### config.mk
export PLATFORM = ihp-sg13g2
export DESIGN_NAME = imem_loader_flat
export DESIGN_NICKNAME = d
export VERILOG_FILES = /design/src/rtl/imem_loader_if.sv /design/src/rtl/imem_loader.sv /design/src/flat_wrapper.sv
export SDC_FILE = /design/constraint.sdc
export NUM_CORES = 1
export LEC_CHECK = 0
export BUFFER_PORTS_ARGS = -buffer_cell sg13g2_buf_1
export CAP_MARGIN = 20
export CORE_MARGIN = 18
export CORE_UTILIZATION = 50
export CTS_CLUSTER_DIAMETER = 120
export DETAILED_ROUTE_END_ITERATION = 8
export PLACE_DENSITY = 0.7
export SYNTH_ARGS = -nofsm -noshare
export SYNTH_HDL_FRONTEND = slang
export SYNTH_SLANG_ARGS = --single-unit
### constraint.sdc
create_clock -name i_clk -period 2.8 [get_ports i_clk]
set_input_delay 0.56 -clock i_clk [delete_from_list [all_inputs] [get_ports i_clk]]
set_output_delay 0.56 -clock i_clk [all_outputs]
set_load 0.01 [all_outputs]
### src/rtl/imem_loader_if.sv
// imem_loader_if: byte-stream input, instruction-memory write port and status
// of the boot loader. "slave" is the loader side; "master" is the side that
// feeds the byte stream and observes the writes and status.
interface imem_loader_if #(
  parameter int ADDR_W = 7
);
  logic              start;
  logic [ADDR_W:0]   length;
  logic [7:0]        byte_in;
  logic              byte_valid;
  logic              byte_ready;
  logic              wr_en;
  logic [ADDR_W-1:0] wr_addr;
  logic [31:0]       wr_data;
  logic              cpu_reset;
  logic              busy;
  logic              error;

  modport slave (
    input  start, length, byte_in, byte_valid,
    output byte_ready, wr_en, wr_addr, wr_data, cpu_reset, busy, error
  );

  modport master (
    output start, length, byte_in, byte_valid,
    input  byte_ready, wr_en, wr_addr, wr_data, cpu_reset, busy, error
  );
endinterface

### src/rtl/imem_loader.sv
// imem_loader: boot-time instruction memory filler. Assembles big-endian
// 32-bit words from a valid/ready byte stream, writes one word per WRITE cycle
// and holds the core in reset until the requested number of words is written.
// Optional feature: define LOADER_CHECKSUM_EN to add a trailing XOR checksum
// word (CHECK state) that gates release of the core reset.
module imem_loader #(
  parameter int DEPTH_WORDS = 128,
  parameter int ADDR_W      = 7
) (
  input logic          i_clk,
  input logic          i_rst,
  imem_loader_if.slave bus
);

  typedef enum logic [2:0] {
    S_IDLE,
    S_LOAD,
    S_WRITE,
`ifdef LOADER_CHECKSUM_EN
    S_CHECK,
`endif
    S_DONE
  } state_t;

  localparam logic [ADDR_W:0] LEN_MAX = (ADDR_W+1)'(DEPTH_WORDS);

  state_t            r_state;
  logic [ADDR_W:0]   r_len;
  logic [ADDR_W:0]   r_word_cnt;
  logic [1:0]        r_byte_cnt;
  logic [23:0]       r_word;
  logic              r_byte_ready;
  logic              r_wr_en;
  logic [ADDR_W-1:0] r_wr_addr;
  logic [31:0]       r_wr_data;
  logic              r_cpu_reset;
  logic              r_busy;
`ifdef LOADER_CHECKSUM_EN
  logic [31:0]       r_csum;
  logic              r_error;
`endif

  logic [ADDR_W:0]   w_len;
  logic              w_xfer;
  logic [31:0]       w_word;
  logic [ADDR_W:0]   w_cnt_inc;

  // Clamp the requested length so a write past the last word cannot happen.
  assign w_len     = (bus.length > LEN_MAX) ? LEN_MAX : bus.length;
  assign w_xfer    = bus.byte_valid & r_byte_ready;
  assign w_word    = {r_word, bus.byte_in};
  assign w_cnt_inc = r_word_cnt + (ADDR_W+1)'(1);

  assign bus.byte_ready = r_byte_ready;
  assign bus.wr_en      = r_wr_en;
  assign bus.wr_addr    = r_wr_addr;
  assign bus.wr_data    = r_wr_data;
  assign bus.cpu_reset  = r_cpu_reset;
  assign bus.busy       = r_busy;
`ifdef LOADER_CHECKSUM_EN
  assign bus.error      = r_error;
`else
  assign bus.error      = 1'b0;
`endif

  // Loader FSM; every output is a register updated alongside the state.
  always_ff @(posedge i_clk) begin
    if (i_rst) begin
      r_state      <= S_IDLE;
      r_len        <= '0;
      r_word_cnt   <= '0;
      r_byte_cnt   <= '0;
      r_word       <= '0;
      r_byte_ready <= 1'b0;
      r_wr_en      <= 1'b0;
      r_wr_addr    <= '0;
      r_wr_data    <= '0;
      r_cpu_reset  <= 1'b1;
      r_busy       <= 1'b0;
`ifdef LOADER_CHECKSUM_EN
      r_csum       <= '0;
      r_error      <= 1'b0;
`endif
    end else begin
      r_wr_en <= 1'b0;
      case (r_state)
        S_IDLE, S_DONE: begin
          if (bus.start) begin
            r_len       <= w_len;
            r_word_cnt  <= '0;
            r_byte_cnt  <= '0;
            r_cpu_reset <= 1'b1;
`ifdef LOADER_CHECKSUM_EN
            r_csum      <= '0;
            r_error     <= 1'b0;
`endif
            if (w_len == '0) begin
`ifdef LOADER_CHECKSUM_EN
              // Empty program still needs its (zero) checksum word.
              r_state      <= S_CHECK;
              r_byte_ready <= 1'b1;
              r_busy       <= 1'b1;
`else
              r_state      <= S_DONE;
              r_cpu_reset  <= 1'b0;
              r_busy       <= 1'b0;
`endif
            end else begin
              r_state      <= S_LOAD;
              r_byte_ready <= 1'b1;
              r_busy       <= 1'b1;
            end
          end
        end
        S_LOAD: begin
          if (w_xfer) begin
            r_word     <= w_word[23:0];
            r_byte_cnt <= r_byte_cnt + 2'd1;
            if (r_byte_cnt == 2'd3) begin
              r_state      <= S_WRITE;
              r_byte_ready <= 1'b0;
              r_wr_en      <= 1'b1;
              r_wr_addr    <= r_word_cnt[ADDR_W-1:0];
              r_wr_data    <= w_word;
            end
          end
        end
        S_WRITE: begin
          r_word_cnt   <= w_cnt_inc;
          r_byte_ready <= 1'b1;
`ifdef LOADER_CHECKSUM_EN
          r_csum       <= r_csum ^ r_wr_data;
`endif
          if (w_cnt_inc == r_len) begin
`ifdef LOADER_CHECKSUM_EN
            r_state      <= S_CHECK;
`else
            r_state      <= S_DONE;
            r_byte_ready <= 1'b0;
            r_cpu_reset  <= 1'b0;
            r_busy       <= 1'b0;
`endif
          end else begin
            r_state <= S_LOAD;
          end
        end
`ifdef LOADER_CHECKSUM_EN
        S_CHECK: begin
          if (w_xfer) begin
            r_word     <= w_word[23:0];
            r_byte_cnt <= r_byte_cnt + 2'd1;
            if (r_byte_cnt == 2'd3) begin
              r_state      <= S_DONE;
              r_byte_ready <= 1'b0;
              r_busy       <= 1'b0;
              r_error      <= (w_word != r_csum);
              r_cpu_reset  <= (w_word != r_csum);
            end
          end
        end
`endif
        default: r_state <= S_IDLE;
      endcase
    end
  end

endmodule

### src/flat_wrapper.sv
// flat-port wrapper written by rule: the top's interface ports become plain ports
module imem_loader_flat 
#(
  parameter int DEPTH_WORDS = 128,
  parameter int ADDR_W      = 7
)
  (i_clk, i_rst, bus_start, bus_length, bus_byte_in, bus_byte_valid, bus_byte_ready, bus_wr_en, bus_wr_addr, bus_wr_data, bus_cpu_reset, bus_busy, bus_error);
  imem_loader_if #(.ADDR_W(ADDR_W)) bus_i ();
  input logic i_clk;
  input logic i_rst;
  input wire logic [$bits(bus_i.start)-1:0] bus_start;
  input wire logic [$bits(bus_i.length)-1:0] bus_length;
  input wire logic [$bits(bus_i.byte_in)-1:0] bus_byte_in;
  input wire logic [$bits(bus_i.byte_valid)-1:0] bus_byte_valid;
  output wire logic [$bits(bus_i.byte_ready)-1:0] bus_byte_ready;
  output wire logic [$bits(bus_i.wr_en)-1:0] bus_wr_en;
  output wire logic [$bits(bus_i.wr_addr)-1:0] bus_wr_addr;
  output wire logic [$bits(bus_i.wr_data)-1:0] bus_wr_data;
  output wire logic [$bits(bus_i.cpu_reset)-1:0] bus_cpu_reset;
  output wire logic [$bits(bus_i.busy)-1:0] bus_busy;
  output wire logic [$bits(bus_i.error)-1:0] bus_error;
  assign bus_i.start = bus_start;
  assign bus_i.length = bus_length;
  assign bus_i.byte_in = bus_byte_in;
  assign bus_i.byte_valid = bus_byte_valid;
  assign bus_byte_ready = bus_i.byte_ready;
  assign bus_wr_en = bus_i.wr_en;
  assign bus_wr_addr = bus_i.wr_addr;
  assign bus_wr_data = bus_i.wr_data;
  assign bus_cpu_reset = bus_i.cpu_reset;
  assign bus_busy = bus_i.busy;
  assign bus_error = bus_i.error;
  imem_loader #(.DEPTH_WORDS(DEPTH_WORDS), .ADDR_W(ADDR_W)) u_core (.i_clk(i_clk), .i_rst(i_rst), .bus(bus_i));
endmodule
## Word-level counts from Yosys, hierarchy flattened

Cells that the tools add are included.

| cells by class | value |
|---|---|
| $add $sub $neg | 2 |
| $mul | 0 |
| divide/modulo/power cells | 0 |
| magnitude comparators | 1 |
| eq/ne operators | 10 |
| shift operators | 0 |
| mux-type cells | 23 |
| bitwise gates (word level) | 3 |
| reductions and logical operators | 15 |

Operators by type and width:

| cell | count |
|---|---|
| 8-bit 2-to-1 mux | 2 |
| 8-bit one-hot mux with 2 select lines | 1 |
| 3-bit AND reduction | 4 |
| 1-bit 2-to-1 mux | 9 |
| 3-bit 2-to-1 mux | 3 |
| 3-bit one-hot mux with 3 select lines | 1 |
| 8-bit by 1-bit adder with 8-bit output (second input constant) | 1 |
| 8-bit equality test | 1 |
| 8-bit greater-than comparator (second input constant) | 1 |
| 8-bit zero test | 1 |
| 2-bit 2-to-1 mux | 4 |
| 3-bit by 2-bit equality test with 1-bit output (second input constant) | 2 |
| 2-bit by 1-bit inequality test with 1-bit output (second input constant) | 3 |
| 2-bit AND reduction | 3 |
| 5-bit AND reduction | 1 |
| 2-bit inequality test (second input constant) | 2 |
| 2-bit one-hot mux with 2 select lines | 1 |
| 2-bit nonzero test | 2 |
| 3-bit by 1-bit equality test with 1-bit output (second input constant) | 1 |
| 3-bit zero test | 1 |
| 1-bit one-hot mux with 3 select lines | 1 |
| 3-bit nonzero test | 1 |
| 3-bit OR reduction | 1 |
| 2-bit by 1-bit adder with 2-bit output (second input constant) | 1 |
| 5 further kinds | 6 |

| word-level totals | value |
|---|---|
| bits in registers | 88 |
| bits in latches | 0 |
| memory bits (writable) | 0 |
| ROM bits | 0 |
| input port bits | 20 |
| output and inout bits | 44 |
| memories | 0 |

## Logic depth before layout (Yosys ltp)

Gate-level depths: netlist (run 1).

| logic depth | value |
|---|---|
| depth in word-level cells | 6 |
| gate-level depth with buffers | 8 |
| gate-level depth less buffers | 6 |

## Worst setup path after synthesis (run 1)

No wires, ideal clock.

| timing | value |
|---|---|
| path kind | in2reg |
| from | input port bus_byte_valid |
| to | register u_core.r_wr_data[10] (netlist: u_core.bus.wr_data[10]) |
| arrival | 1.266 ns |
| data required time | 2.674 ns |
| setup slack | 1.408 ns |
| stages | 8 |
| path buffers | 3 |
| cell sequence | nand2_1 nor2_2 and3_1 buf_2 buf_4 buf_8 nand2_1 a21oi_1 |

| between the ends | value |
|---|---|
| cells in the longest elaborated chain, start to end | 2 |

RTL lines:

| element | line | text |
|---|---|---|
| start: declaration | flat_wrapper.sv:14 | `input wire logic [$bits(bus_i.byte_valid)-1:0] bus_byte_valid;` |
| 1-bit bitwise AND | imem_loader.sv:50 | `assign w_xfer = bus.byte_valid & r_byte_ready;` |
| 3-bit AND reduction (no line) | -- |  |
| end signal: assignment | imem_loader.sv:124 | `r_wr_data <= w_word;` |
| end: declaration | imem_loader.sv:35 | `logic [31:0] r_wr_data;` |

No other way between the ends.
A chain may end at the register's enable or synchronous reset.

## Final worst setup path (run 1)

| timing | value |
|---|---|
| from | register u_core.r_word_cnt[2] |
| to | register u_core.r_cpu_reset (netlist: u_core.bus.cpu_reset) |

| between the ends | value |
|---|---|
| cells in the longest elaborated chain, start to end | 4 |

RTL lines:

| element | line | text |
|---|---|---|
| start: declaration | imem_loader.sv:29 | `logic [ADDR_W:0] r_word_cnt;` |
| start signal: assignment | imem_loader.sv:129 | `r_word_cnt <= w_cnt_inc;` |
| 8-bit by 1-bit adder with 8-bit output | imem_loader.sv:52 | `assign w_cnt_inc = r_word_cnt + (ADDR_W+1)'(1);` |
| 8-bit equality test | imem_loader.sv:134 | `if (w_cnt_inc == r_len) begin` |
| 2-bit by 1-bit inequality test with 1-bit output (no line) | -- |  |
| 3-bit AND reduction (no line) | -- |  |
| end signal: assignment | imem_loader.sv:78 | `r_cpu_reset <= 1'b1;` |
| end signal: assignment | imem_loader.sv:92 | `r_cpu_reset <= 1'b1;` |
| end signal: assignment | imem_loader.sv:140 | `r_cpu_reset <= 1'b0;` |
| end: declaration | imem_loader.sv:36 | `logic r_cpu_reset;` |

No other way between the ends.

==> results of run 1 <==
## cell families after synthesis
logic type                Yosys count  share of synthesized area, %
muxes                               5                          1.20
other                               2                         0.193
AOI/OAI and AO/OA                 108                          13.7
xor gates and xnor gates            9                          1.73
DFF                                87                          56.6
and+or+nand+nor                   203                          22.0
buffers and inverters              41                          4.67
## metal layers
| metal | up-vias | part of all wire, % | wire, µm |
|---|---|---|---|
| Metal1 | 1846 | - | - |
| Metal2 | 1492 | 52 | 6860 |
| Metal3 | 34 | 46 | 6050 |
| Metal4 | 0 | 1.3 | 172 |
| Metal5 | - | 0 | 0 |
## worst max-delay path, cell delays in order (launching register included)
cell	delay (ns)
dfrbpq_1	0.19
buf_1	0.14
nand4_1	0.20
mux2_1	0.18
a22oi_1	0.06
nor3_1	0.25
a21oi_2	0.15
mux2_1	0.16
## flip-flops by register name, indices dropped and copies added, names as in the netlist
signal                 count
u_core.r_byte_cnt          2
u_core.bus.busy            1
u_core.bus.wr_data        32
u_core.bus.wr_addr         7
u_core.r_word_cnt          8
u_core.bus.cpu_reset       1
u_core.bus.byte_ready      1
u_core.r_state             2
u_core.r_len               8
u_core.r_word             24
u_core.bus.wr_en           1
## layout make-up
type,instances,share of cell area (%)
flip-flops and latches,87,47.1
multi-input cells,325,32.2
repair buffers,102,8.21
tie cells,88,7.06
clock buffers,17,4.33
clock inverters,9,0.542
inverters,9,0.542
## synth_stat cells (5+ instances only)
cell	instances
inv_1	9
nor3_1	5
nand3_1	6
dfrbpq_1	87
nand3b_1	11
nor2_1	13
nand2_1	139
buf_1	23
a22oi_1	8
mux2_1	5
nand2b_1	6
xnor2_1	8
o21ai_1	7
a21oi_1	84
a21o_1	6
## power breakdown
part	total [mW]	switching, mW	internal (mW)
registers	1.70	0.00822	1.69
logic	0.0966	0.0651	0.0314
clock network	0.760	0.320	0.440
total	2.56	0.393	2.17
## final timing paths
check / start / end / cells past startpoint / slack (ns)
worst max-delay path: u_core.r_word_cnt[2] / u_core.bus.cpu_reset / 7 / 1.34
worst min-delay path: u_core.bus.wr_addr[3] / u_core.bus.wr_addr[3] / 2 / 0.30
worst max register to register: u_core.r_word_cnt[2] / u_core.bus.cpu_reset / 7 / 1.34
worst min register to register: u_core.bus.wr_addr[3] / u_core.bus.wr_addr[3] / 2 / 0.30
## stage by stage
step / cells / hold slack, ns / utilization (%) / cell area, µm²
5_1_grt: 637 / 0.310 / 61.1 / 9040
3_5_place_dp: 611 / 0.290 / 58.1 / 8600
4_1_cts: 637 / 0.300 / 61.1 / 9040
2_1_floorplan: 541 / 0.273 / - / 8160
6_report: 637 / 0.295 / 61.1 / 9040
3_3_place_gp: 611 / 0.285 / 58.1 / 8600
==> results.md, run 1 <==
- Global routing used 0% of the available Metal4 tracks.
- Derived from the worst setup path, the maximum achievable clock frequency is roughly 690 MHz.
- The die boundary height is about 160 µm.
- The number of max-fanout violations in the final report came to 1.
- Once detailed placement completed, the half-perimeter wirelength came to 10.3 mm.
- The number of hold violations in the final report was 0.
- The die outline area is around 25000 µm².
- The path class of the lowest-slack min-delay path is register to register.
- The number of vias per cell is between 5 and 6.
- Setup repair after global routing left no endpoint under its margin.
- For this run, global-route usage on Metal2 was measured as ~18%.
- The tool flagged a number of max-cap violations equal to 0.
- For the worst setup path, the data arrival time is between 1.5 and 2 ns.
- The number of distinct library cells after synthesis is 34.
- Clock-pin slew was measured on the worst setup and hold paths at ~0.030 ns.
- For this run, the number of Yosys warnings is 1.
- The number of buffers added on ports is slightly above 60.
- The total wire length is about 13 mm.
- Across all layers, the routed design uses ~3.4k vias.
- Buffers inserted to repair hold after CTS numbered 0.
- The synthesized netlist occupies a cell area of approximately 7500 µm².
- The CTS tree is done.
- In the final layout, the multi-input gates occupy between 2000 and 3000 µm².
- The final worst slack is 1.34 ns.
- Entering global routing, the biggest net connects 17 pins.
- Global routing used under 10% of the available tracks.
- Across the whole layout, storage elements account for 4260 µm².
- The maximum fanout count along the critical path is 7.
- The number of register bits inferred by synthesis is 87.
- The library cells used most frequently in the layout, excluding fill and tap cells, are 139 x nand2_1, 101 x buf_1, 87 x dfrbpq_1, 87 x tiehi, 84 x a21oi_1.
- Compared with the post-synthesis result, the final layout area differs by 20.0%.
- For this configuration, the core starts out at a cell density of between 50 and 60%.
- The busiest layer in global routing is Metal2.
- At the end of routability-driven placement, the weighted congestion stood at ~0.50.
- In the finished design, the share of the clock period the worst path needs comes to 52.1%.
- The post-route DRC violation count is 0.
- Dividing the detail-routed wire length by the instance count gives 20.5 µm.
- The final reports fail on fanout limit.
- The die span in x is between 150 and 200 µm.
- The share of the synthesized area in the top cell type is between 50 and 60%.
- The starting DRC count in detailed routing is 200.
- Of the synthesized area, sequential elements account for roughly 57%.
- The worst setup path is of the register to register kind.
- The number of pins with negative max-slew slack in the final report is 0.
- The via count of the first global-routing pass was roughly 3.6k.
- Tap insertion was completed with 0 tapcells.
- The first global-routing pass estimated 21.7 mm of wire.
- After layout, the design draws a total of about 2.6 mW.
- Clock tree synthesis found a total of 87 sinks.
- The worst setup timing slack at the placement stage is 1.06 ns.
- The worst path in the final design needs a cycle of roughly 1.5 ns, including I/O delays and setup.
- In this run, post-CTS repair resized a total of 0 instances.
- The maximum resistive drop on vdd is around 0.010 V.
- After technology mapping, the gate count stands at 455.
- After routing, the total negative slack on setup checks comes to 0 ns.
- The overall overflow remaining after global route is 0.
- The final layout contains 650 nets.
- In this run the static leakage power is approximately 400 nW.
- The global-route track usage on Metal3 is between 10% and 20%.
- The clock network latency to the later pin of the worst-skew pair is approximately 0.33 ns.
- The worst endpoint required time is between 3 and 4 ns.
- The top-level I/O count is between 60 and 70.
- The tree is rooted in a buf_4.
- The leading cell type in the layout, fill and taps excluded is nand2_1.
- STA classifies the critical path startpoint as a register.
- The detail route stage leaves a number of antenna-violating nets equal to 0.
- The clock tree skew after final layout is just under 0.007 ns.
- The number of diodes added for antenna fixing is 0.
- The worst max-slew margin expressed relative to the limit is between 80 and 90%.
- The maximum root-to-sink buffer count is 2.
- The number of fillers in the final layout is between 800 and 900.
- Summed over all instances, the cell type with the most area after synthesis is dfrbpq_1.
- The endpoint type of the worst setup path is a register.
- The mean area per synthesized cell is around 17 µm².
- Setup violations remaining at the end of the flow were counted as 0.
- Ranked by total cell area, the synthesized netlist is headed by dfrbpq_1 57%, nand2_1 13%, a21oi_1 10%.
- The count of standard-cell rows is 32.
- Post-CTS timing repair inserted 0 buffers for setup.
- The run finished, with violations left.
- Dividing total power by cell area gives a power density of roughly 280 nW/µm².
- The number of antenna violations at the first check in global routing is 0.
- The total number of H-tree levels is 4.
- Of the cells placed in the final design, the portion with a size suffix greater than 1 is under 10%.
- The detailed-routing iteration count for the pre-antenna-repair pass is 4.
- The top flip-flop cell by instance count after synthesis is dfrbpq_1.
- For the pin with the worst max-slew slack, the measured transition is a little over 0.3 ns.
- The standard cell core area is between 10000 and 15000 µm².
- The TritonCTS buffer count is 17.
Note: power is estimated with default switching activity, not from simulation.
==> inputs of run 2 (changes only) <==
--- a/config.mk
+++ b/config.mk
@@ -5,13 +5,14 @@
 export SDC_FILE = /design/constraint.sdc
 export NUM_CORES = 1
 export LEC_CHECK = 0
+export ABC_AREA = 1
 export BUFFER_PORTS_ARGS = -buffer_cell sg13g2_buf_1
 export CAP_MARGIN = 20
 export CORE_MARGIN = 18
 export CORE_UTILIZATION = 50
 export CTS_CLUSTER_DIAMETER = 120
 export DETAILED_ROUTE_END_ITERATION = 8
-export PLACE_DENSITY = 0.7
+export PLACE_DENSITY = 0.71
 export SYNTH_ARGS = -nofsm -noshare
 export SYNTH_HDL_FRONTEND = slang
 export SYNTH_SLANG_ARGS = --single-unit
==> constraint.sdc (replaced) <==
create_clock -name i_clk -period 1.4 [get_ports i_clk]
set_input_delay 0.28 -clock i_clk [delete_from_list [all_inputs] [get_ports i_clk]]
set_output_delay 0.28 -clock i_clk [all_outputs]
set_load 0.01 [all_outputs]
==> run 2 against run 1 <==
Against the previous run: the flow still finishes with violations (fanout limit); clock-buffer cell count unchanged; maximum frequency increased by 12%; sequential power grew 110%; design area is 2.1% lower; global-route usage is 0.24 points higher; total power rose by 120%; non-clock buffer count up 9; synthesized cell count shrank 7.0%; die area down 4.9%; critical path depth grew 3; hold slack got worse by 0.17 ns; utilization increased by 2.6 points; critical path type unchanged; highest routed layer unchanged.
==> results.md, run 2 <==
- The number of diodes added for antenna fixing is 0 (unchanged).
- The number of setup violations in the final report is 0 (unchanged).
- The count of standard-cell rows is 31 (-3.1%).
- The CTS clock-pin slew for the worst setup and hold paths came to 0.03 ns (about the same).
- The time the final worst path needs with I/O delays and setup is 1.31 ns (-0.154 ns).
- The count of placed standard cells including taps came to 595 (-2.6%).
- The maximum resistive drop on vdd is 0.00792 V (-24%).
- The number of clock sinks seen by CTS came to 87 (unchanged).
- The final reports fail on fanout limit.
- The number of register bits inferred by synthesis is 87 (unchanged).
- The maximum fanout count along the critical path is 4 (-3).
- The simple logic cell fraction of the synthesized area is 14.0% (-8.0 points).
- The power density relative to cell area was 629 nW/µm² (+120%).
- The dominant combinational cell family by area after synthesis is compound AO/OA/AOI/OAI gates.
- The library cell occupying the most area in the post-synthesis netlist is dfrbpq_1.
- The final weighted congestion in routability-driven placement is 0.509 (+2.4%).
- The count of maximum capacitance violations is 0 (unchanged).
- Among all cell types in the netlist, the one instantiated most often is dfrbpq_1.
- The number of nets at the end of the flow is 635 (-2.3%).
- The overall overflow remaining after global route is 0 (unchanged).
- The number of nets with antenna violations after detailed routing is 0 (unchanged).
- The clock tree skew after final layout is 0.00291 ns (-0.00403 ns).
- The via count of the first global-routing pass came to 3329 (-6.4%).
- The CTS tree is done.
- The setup slack of the most critical reg-to-reg path is 0.09 ns (-1.25 ns).
- The total number of H-tree levels is 4 (unchanged).
- After synthesis, the cell types taking the most area are dfrbpq_1 60%, o21ai_1 8.9%, a21oi_1 7.1%.
- The worst hold path depth was 3 (+1).
- The HPWL after detailed placement is 9.88 mm (-4.4%).
- The post-synthesis instance area is 7060 µm² (-6.3%).
- The worst max-slew margin expressed relative to the limit is 90.0% (+2.3 points).
- The initial core utilization is 50.8% (-0.078 points).
- The worst hold path endpoint is u_core.r_word[6].
- Setup repair after global routing could not meet its margin everywhere.
- The root buffer cell chosen for the clock tree is buf_4.
- The library cell used most frequently in the layout, excluding fill and tap cells, is buf_1.
- The mean area per synthesized cell is 16.7 µm² (+0.78%).
- The sequential-to-total area share from yosys stat came to 60.4% (+3.8 points).
- The number of flip-flops under the largest register name came to 32 (unchanged).
- The starting DRC count in detailed routing is 186 (-7.0%).
- The number of tap instances is 0 (unchanged).
- The worst endpoint required time is 1.61 ns (-1.40 ns).
- Leaving out fill and tap cells, the most frequent cells in the layout are 98 x buf_1, 87 x tiehi, 84 x dfrbpq_1, 69 x o21ai_1, 65 x inv_1.
- The clock network latency to the later pin of the worst-skew pair is 0.33 ns (about the same).
- The die boundary height was 155 µm (-2.5%).
- The number of max-fanout violations in the final report is 1 (unchanged).
- The number of pins with negative max-slew slack in the final report came to 0 (unchanged).
- The signal arrival time at the worst endpoint is 1.51 ns (-0.16 ns).
- The die span in x is 155 µm (-2.5%).
- The total wire length is 12.7 mm (-3.0%).
- The pin count of the biggest net entering global routing is 17 (unchanged).
- The TritonCTS buffer count is 17 (unchanged).
- The via count of the routed design is 3241 (-3.9%).
- The run finished, with violations left.
- The post-detailed-route wirelength per cell came to 20.4 µm (-0.67%).
- The synthesized-area fraction occupied by xor and xnor cells is 0.822% (-0.91 points).
- The total of hold buffers inserted after clock tree synthesis was 0 (unchanged).
- The count of mapped cells out of synthesis is 423 (-7.0%).
- The cell leakage power is 354 nW (-9.3%).
- The final non-filler cell total is 622 (-2.4%).
- The multiplexer fraction of the synthesized cell area is 0% (-1.2 points).
- The share of the synthesized area in the top cell type is 60.4% (+3.8 points).
- The standard cell core area is 13900 µm² (-6.2%).
- The top flip-flop cell by instance count after synthesis is dfrbpq_1.
- The compound-cell area share of the yosys netlist is 17.2% (+3.5 points).
- The number of antenna violations at the first check in global routing was 0 (unchanged).
- The number of synthesis warnings came to 1 (unchanged).
- The maximum root-to-sink buffer count is 2 (unchanged).
- The number of vias per cell is 5.21 (-1.6%).
- The number of fillers in the final layout came to 727 (-10%).
- The post-route fraction of the period consumed by the critical path came to 93.2% (+41 points).
- The wire length of the first global-routing pass is 20.6 mm (-5.0%).
- The depth of the worst register-to-register path was 10 (+3).
- The post-route DRC violation count is 0 (unchanged).
- The die outline area is 24000 µm² (-4.9%).
- The endpoint type of the worst setup path is a register.
- The kind of launch point of the worst setup path is a register.
- The share of final-layout standard cells stronger than drive strength 1 was 7.40% (+3.6 points).
- In this run the critical register-to-register path is captured at u_core.r_state[1].
- The top achievable clock speed is 766 MHz (+12%).
- By count the netlist is led by 87 x dfrbpq_1, 69 x o21ai_1, 56 x inv_1, 55 x a21oi_1, 38 x nand3_1.
- The start-to-end type of the worst setup path is register to register.
- The startpoint identified for the worst hold timing path is bus_byte_in[6].
- The top-level I/O count was 64 (unchanged).
- The origin of the critical flop-to-flop path is u_core.r_word_cnt[0].
- The number of distinct library cells after synthesis came to 27 (-21%).
- The number of hold violations in the final report is 0 (unchanged).
- The combined global-route utilization of all metal layers is 7.51% (+0.24 points).
- The number of buffers added on ports is 62 (unchanged).
- In this run the worst hold path is classified as input pin to register.
- The measured slew at the worst slew-check pin came to 0.251 ns (-0.0575 ns).
- The detailed-routing iteration count for the pre-antenna-repair pass came to 4 (unchanged).
- The layout-stage area growth over the synthesis result is 25.3%.
- The worst hold slack is 0.122 ns (-0.174 ns).
==> run 2: metrics by stage <==
stage	setup WS, ns	util [%]	TNS, ns	area (µm²)	power [mW]
after floorplan	0.165	-	0	7690	3.93
after CTS	0.00938	63.3	0	8790	5.58
after global routing	-0.0473	63.7	-0.155	8850	5.77
after detailed placement	0.0643	60.1	0	8350	4.07
final	0.0950	63.7	0	8850	5.57
after global placement	0.0866	60.1	0	8350	4.05
==> run 2: cell type report <==
type / instances / area, µm² / area share [%]
Multi-Input combinational cell: 253 / 2270 / 25.7
Tie cell: 88 / 639 / 7.22
Clock inverter: 9 / 49.0 / 0.554
Sequential cell: 87 / 4270 / 48.2
Timing Repair Buffer: 111 / 918 / 10.4
Clock buffer: 17 / 392 / 4.43
Inverter: 57 / 312 / 3.53
==> run 2: how the worst max path moves through the flow <==
stage / from / endpoint / slack, ns
floorplan: u_core.r_word_cnt[0] / u_core.bus.busy / 0.17
global placement: bus_byte_valid / u_core.bus.wr_addr[6] / 0.09
detailed placement: u_core.r_word_cnt[1] / u_core.r_state[1] / 0.06
CTS: u_core.r_word_cnt[1] / u_core.r_state[1] / 0.009
global route: u_core.r_word_cnt[0] / u_core.bus.byte_ready / -0.05
finish: u_core.r_word_cnt[0] / u_core.r_state[1] / 0.09
==> run 2: cell families after synthesis <==
group,count (synthesis)
AO/OA/AOI/OAI,132
AND/OR/NAND/NOR,117
buffers and inverters,81
XOR/XNOR,4
flip-flops,87
other,2
==> run 2: layer usage <==
layer | part of all wire (%) | global-route usage [%] | routed length (µm)
Metal2 | 56 | 19.6 | 7080
Metal5 | 0 | 0 | 0
Metal3 | 42 | 11.3 | 5330
Metal4 | 2.3 | 0.0767 | 291
==> run 2: timing repair <==
| action | CTS | global route |
|---|---|---|
| setup endpoints to repair | 0 | 13 |
| setup buffers | 0 | 1 |
| gates resized for setup | 0 | 11 |
==> run 2: where the power goes <==
| group | total, mW | switching (mW) | internal [mW] |
|---|---|---|---|
| combinational | 0.473 | 0.307 | 0.166 |
| clock | 1.51 | 0.628 | 0.880 |
| sequential | 3.58 | 0.0507 | 3.53 |
==> run 2: worst max-delay path, cell delays in order, from the launching register on <==
cell and delay (ns):
dfrbpq_2 0.20, nand3_1 0.12, nor2_2 0.11, nand3_1 0.15, nand3b_1 0.18, nand2_1 0.07
nand2_2 0.05, nand2_2 0.04, nand2_2 0.08, nand3_1 0.07, nor2b_1 0.11
==> inputs of run 3 (changes only) <==
--- a/config.mk
+++ b/config.mk
@@ -5,14 +5,13 @@
 export SDC_FILE = /design/constraint.sdc
 export NUM_CORES = 1
 export LEC_CHECK = 0
-export ABC_AREA = 1
 export BUFFER_PORTS_ARGS = -buffer_cell sg13g2_buf_1
 export CAP_MARGIN = 20
 export CORE_MARGIN = 18
 export CORE_UTILIZATION = 50
 export CTS_CLUSTER_DIAMETER = 120
 export DETAILED_ROUTE_END_ITERATION = 8
-export PLACE_DENSITY = 0.71
+export PLACE_DENSITY = 0.7
 export SYNTH_ARGS = -nofsm -noshare
 export SYNTH_HDL_FRONTEND = slang
 export SYNTH_SLANG_ARGS = --single-unit
==> run 3 against run 2 <==
Against the previous run: the run still ends with fanout limit unresolved; sequential cell count is the same; via count grew 3.8%; clock power about the same; critical path depth down 4; design area grew 3.7%; utilization fell by 1.7 points; clock skew rose by 0.0012 ns; maximum frequency increased by 2.8%; first-iteration DRC count is 12% lower; largest power group unchanged.
==> results.md, run 3 (synthesized netlist as in run 1, its figures left out) <==
- The number of diodes added for antenna fixing is 0 (unchanged).
- The power density relative to cell area was 558 nW/µm² (-11%).
- The number of clock sinks seen by CTS is 87 (unchanged).
- The die outline area came to 25200 µm² (+5.1%).
- The post-detailed-route wirelength per cell is 20.1 µm (-1.4%).
- The number of buffers added on ports is 62 (unchanged).
- The final core area utilization is 62.0% (-1.7 points).
- The post-route fraction of the period consumed by the critical path is 90.7% (-2.5 points).
- The number of nets with antenna violations after detailed routing is 0 (unchanged).
- The worst max-slew margin expressed relative to the limit is 91.2% (+1.3 points).
- The most numerous cell type found on the critical path is a21oi_2.
- The maximum cell stage delay along the critical path is 0.26 ns (+0.06 ns).
- The total wire length is 13.1 mm (+3.2%).
- The number of pins with negative max-slew slack in the final report is 0 (unchanged).
- The worst hold path depth is 3 (unchanged).
- The number of nets at the end of the flow is 664 (+4.6%).
- The overall overflow remaining after global route is 0 (unchanged).
- The setup slack of the most critical reg-to-reg path is 0.13 ns (+0.04 ns).
- Leaving out fill and tap cells, the most frequent cell in the layout is nand2_1.
- The number of max-fanout violations in the final report is 1 (unchanged).
- In this run the critical register-to-register path is captured at u_core.bus.busy.
- The clock tree skew after final layout is 0.00407 ns (+0.00116 ns).
- In the layout the commonest cells are 139 x nand2_1, 113 x buf_1, 87 x dfrbpq_1, 87 x tiehi, 84 x a21oi_1.
- The start-to-end type of the worst setup path is register to register.
- The checks that failed: fanout limit.
- The endpoint type of the worst setup path is a register.
- From synthesis to final layout, the design area changed by 21.7%.
- The cell leakage power is 387 nW (+9.5%).
- The detailed-routing iteration count for the pre-antenna-repair pass came to 4 (unchanged).
- The standard cell core area is 14800 µm² (+6.6%).
- Setup repair after global routing left no endpoint under its margin.
- The die span in x is 159 µm (+2.5%).
- The CTS clock-pin slew for the worst setup and hold paths was 0.04 ns (about the same).
- The number of vias per cell is 5.17 (-0.83%).
- The final worst slack was 0.130 ns (+0.0352 ns).
- The kind of launch point of the worst setup path is a register.
- Traced cell by cell, the critical path runs through and4_2, nand3_1, a21o_1, a21oi_2, a21oi_2, mux2_1.
- TritonCTS built the clock tree.
- The number of flip-flops under the largest register name is 32 (unchanged).
- The measured slew at the worst slew-check pin came to 0.220 ns (-0.0314 ns).
- The top achievable clock speed is 787 MHz (+2.8%).
- The maximum resistive drop on vdd was 0.00936 V (+18%).
- The number of tap instances came to 0 (unchanged).
- The origin of the critical flop-to-flop path is u_core.r_word_cnt[3].
- The number of buffers added for setup after CTS is 0 (unchanged).
- The worst setup timing slack at the placement stage came to 0.131 ns (+0.0672 ns).
- The post-route DRC violation count was 0 (unchanged).
- The count of standard-cell rows is 32 (+3.2%).
- The depth of the worst register-to-register path is 6 (-4).
- The worst hold path begins at bus_byte_in[7].
- The top-level I/O count is 64 (unchanged).
- The starting DRC count in detailed routing is 163 (-12%).
- The clock network latency to the later pin of the worst-skew pair was 0.33 ns (about the same).
- The HPWL after detailed placement is 10.4 mm (+5.1%).
- The wire length of the first global-routing pass was 21.5 mm (+4.5%).
- The pin count of the biggest net entering global routing is 17 (unchanged).
- The worst hold path endpoint is u_core.r_word[7].
- The worst endpoint required time is 1.62 ns (about the same).
- The number of antenna violations at the first check in global routing is 0 (unchanged).
- The largest individual stage delay along the critical path comes from the cell and4_2.
- The initial core utilization was 50.9% (+0.078 points).
- The share of final-layout standard cells stronger than drive strength 1 is 4.15% (-3.2 points).
- The via count of the first global-routing pass is 3547 (+6.5%).
- The count of maximum capacitance violations is 0 (unchanged).
- The tree is rooted in a buf_4.
- The final weighted congestion in routability-driven placement is 0.498 (-2.3%).
- The maximum root-to-sink buffer count was 2 (unchanged).
- The total of hold buffers inserted after clock tree synthesis is 0 (unchanged).
- The number of fillers in the final layout is 788 (+8.4%).
- The total number of H-tree levels is 4 (unchanged).
- The combined global-route utilization of all metal layers is 7.33% (-0.18 points).
- The maximum fanout count along the critical path is 5 (+1).
- The number of hold violations in the final report is 0 (unchanged).
- The total of cells resized after clock tree synthesis is 0 (unchanged).
- The run finished, with violations left.
- The TritonCTS buffer count is 17 (unchanged).
- The time the final worst path needs with I/O delays and setup is 1.27 ns (-0.0352 ns).
- The number of setup violations in the final report is 0 (unchanged).
- The signal arrival time at the worst endpoint is 1.49 ns (-0.02 ns).
- The path class of the lowest-slack min-delay path is input pin to register.
- The setup total negative slack is 0 ns (unchanged).
- The via count of the routed design came to 3364 (+3.8%).
- The die boundary height came to 159 µm (+2.5%).
==> run 3: layout make-up <==
class	instances	area (µm²)	share of cell area, %
clock inverter	9	49.0	0.534
tie	88	639	6.96
inverter	9	49.0	0.534
clock buffer	17	392	4.27
sequential	87	4260	46.5
timing repair buffer	116	867	9.45
multi-input combinational	325	2920	31.8
==> run 3: worst max-delay path by stage <==
stage	startpoint	endpoint	slack, ns	depth (start not counted)
2_1_floorplan	u_core.r_word_cnt[3]	u_core.bus.busy	0.25	6
3_5_place_dp	bus_byte_valid	u_core.bus.wr_addr[2]	0.13	8
6_report	u_core.r_word_cnt[3]	u_core.bus.busy	0.13	6
3_3_place_gp	bus_length[3]	u_core.r_state[1]	0.14	7
5_1_grt	u_core.r_word_cnt[1]	u_core.bus.busy	0.02	6
4_1_cts	u_core.r_word_cnt[3]	u_core.bus.busy	0.12	6
==> run 3: metal layers <==
metal	up-vias	wire [µm]	GRT usage [%]	part of all wire (%)
Metal2	1448	7010	18.5	54
Metal3	37	5930	11.6	45
Metal5	-	0	0	0
Metal4	0	155	0.0715	1.2
Metal1	1879	-	-	-
==> run 3: per-stage QoR <==
stage                     cell area [µm²]  hold WS, ns  instances  power, mW
after floorplan                      8160        0.273        541       3.57
after global placement               8720        0.284        624       3.63
final                                9170        0.132        651       5.11
after global routing                 9170        0.117        651       5.28
after CTS                            9170        0.120        651       5.14
after detailed placement             8730        0.290        625       3.63
==> run 3: power breakdown <==
group / switching (mW) / internal [mW]
logic: 0.128 / 0.0668
registers: 0.0168 / 3.39
clock network: 0.633 / 0.881
total: 0.777 / 4.34
==> run 3: critical path, delay by kind of cell, from the launching register on <==
kind               cells  cell delay [ns]
AOI/OAI and AO/OA      3             0.35
DFF                    1             0.23
muxes                  1             0.14
and+or+nand+nor        2             0.44
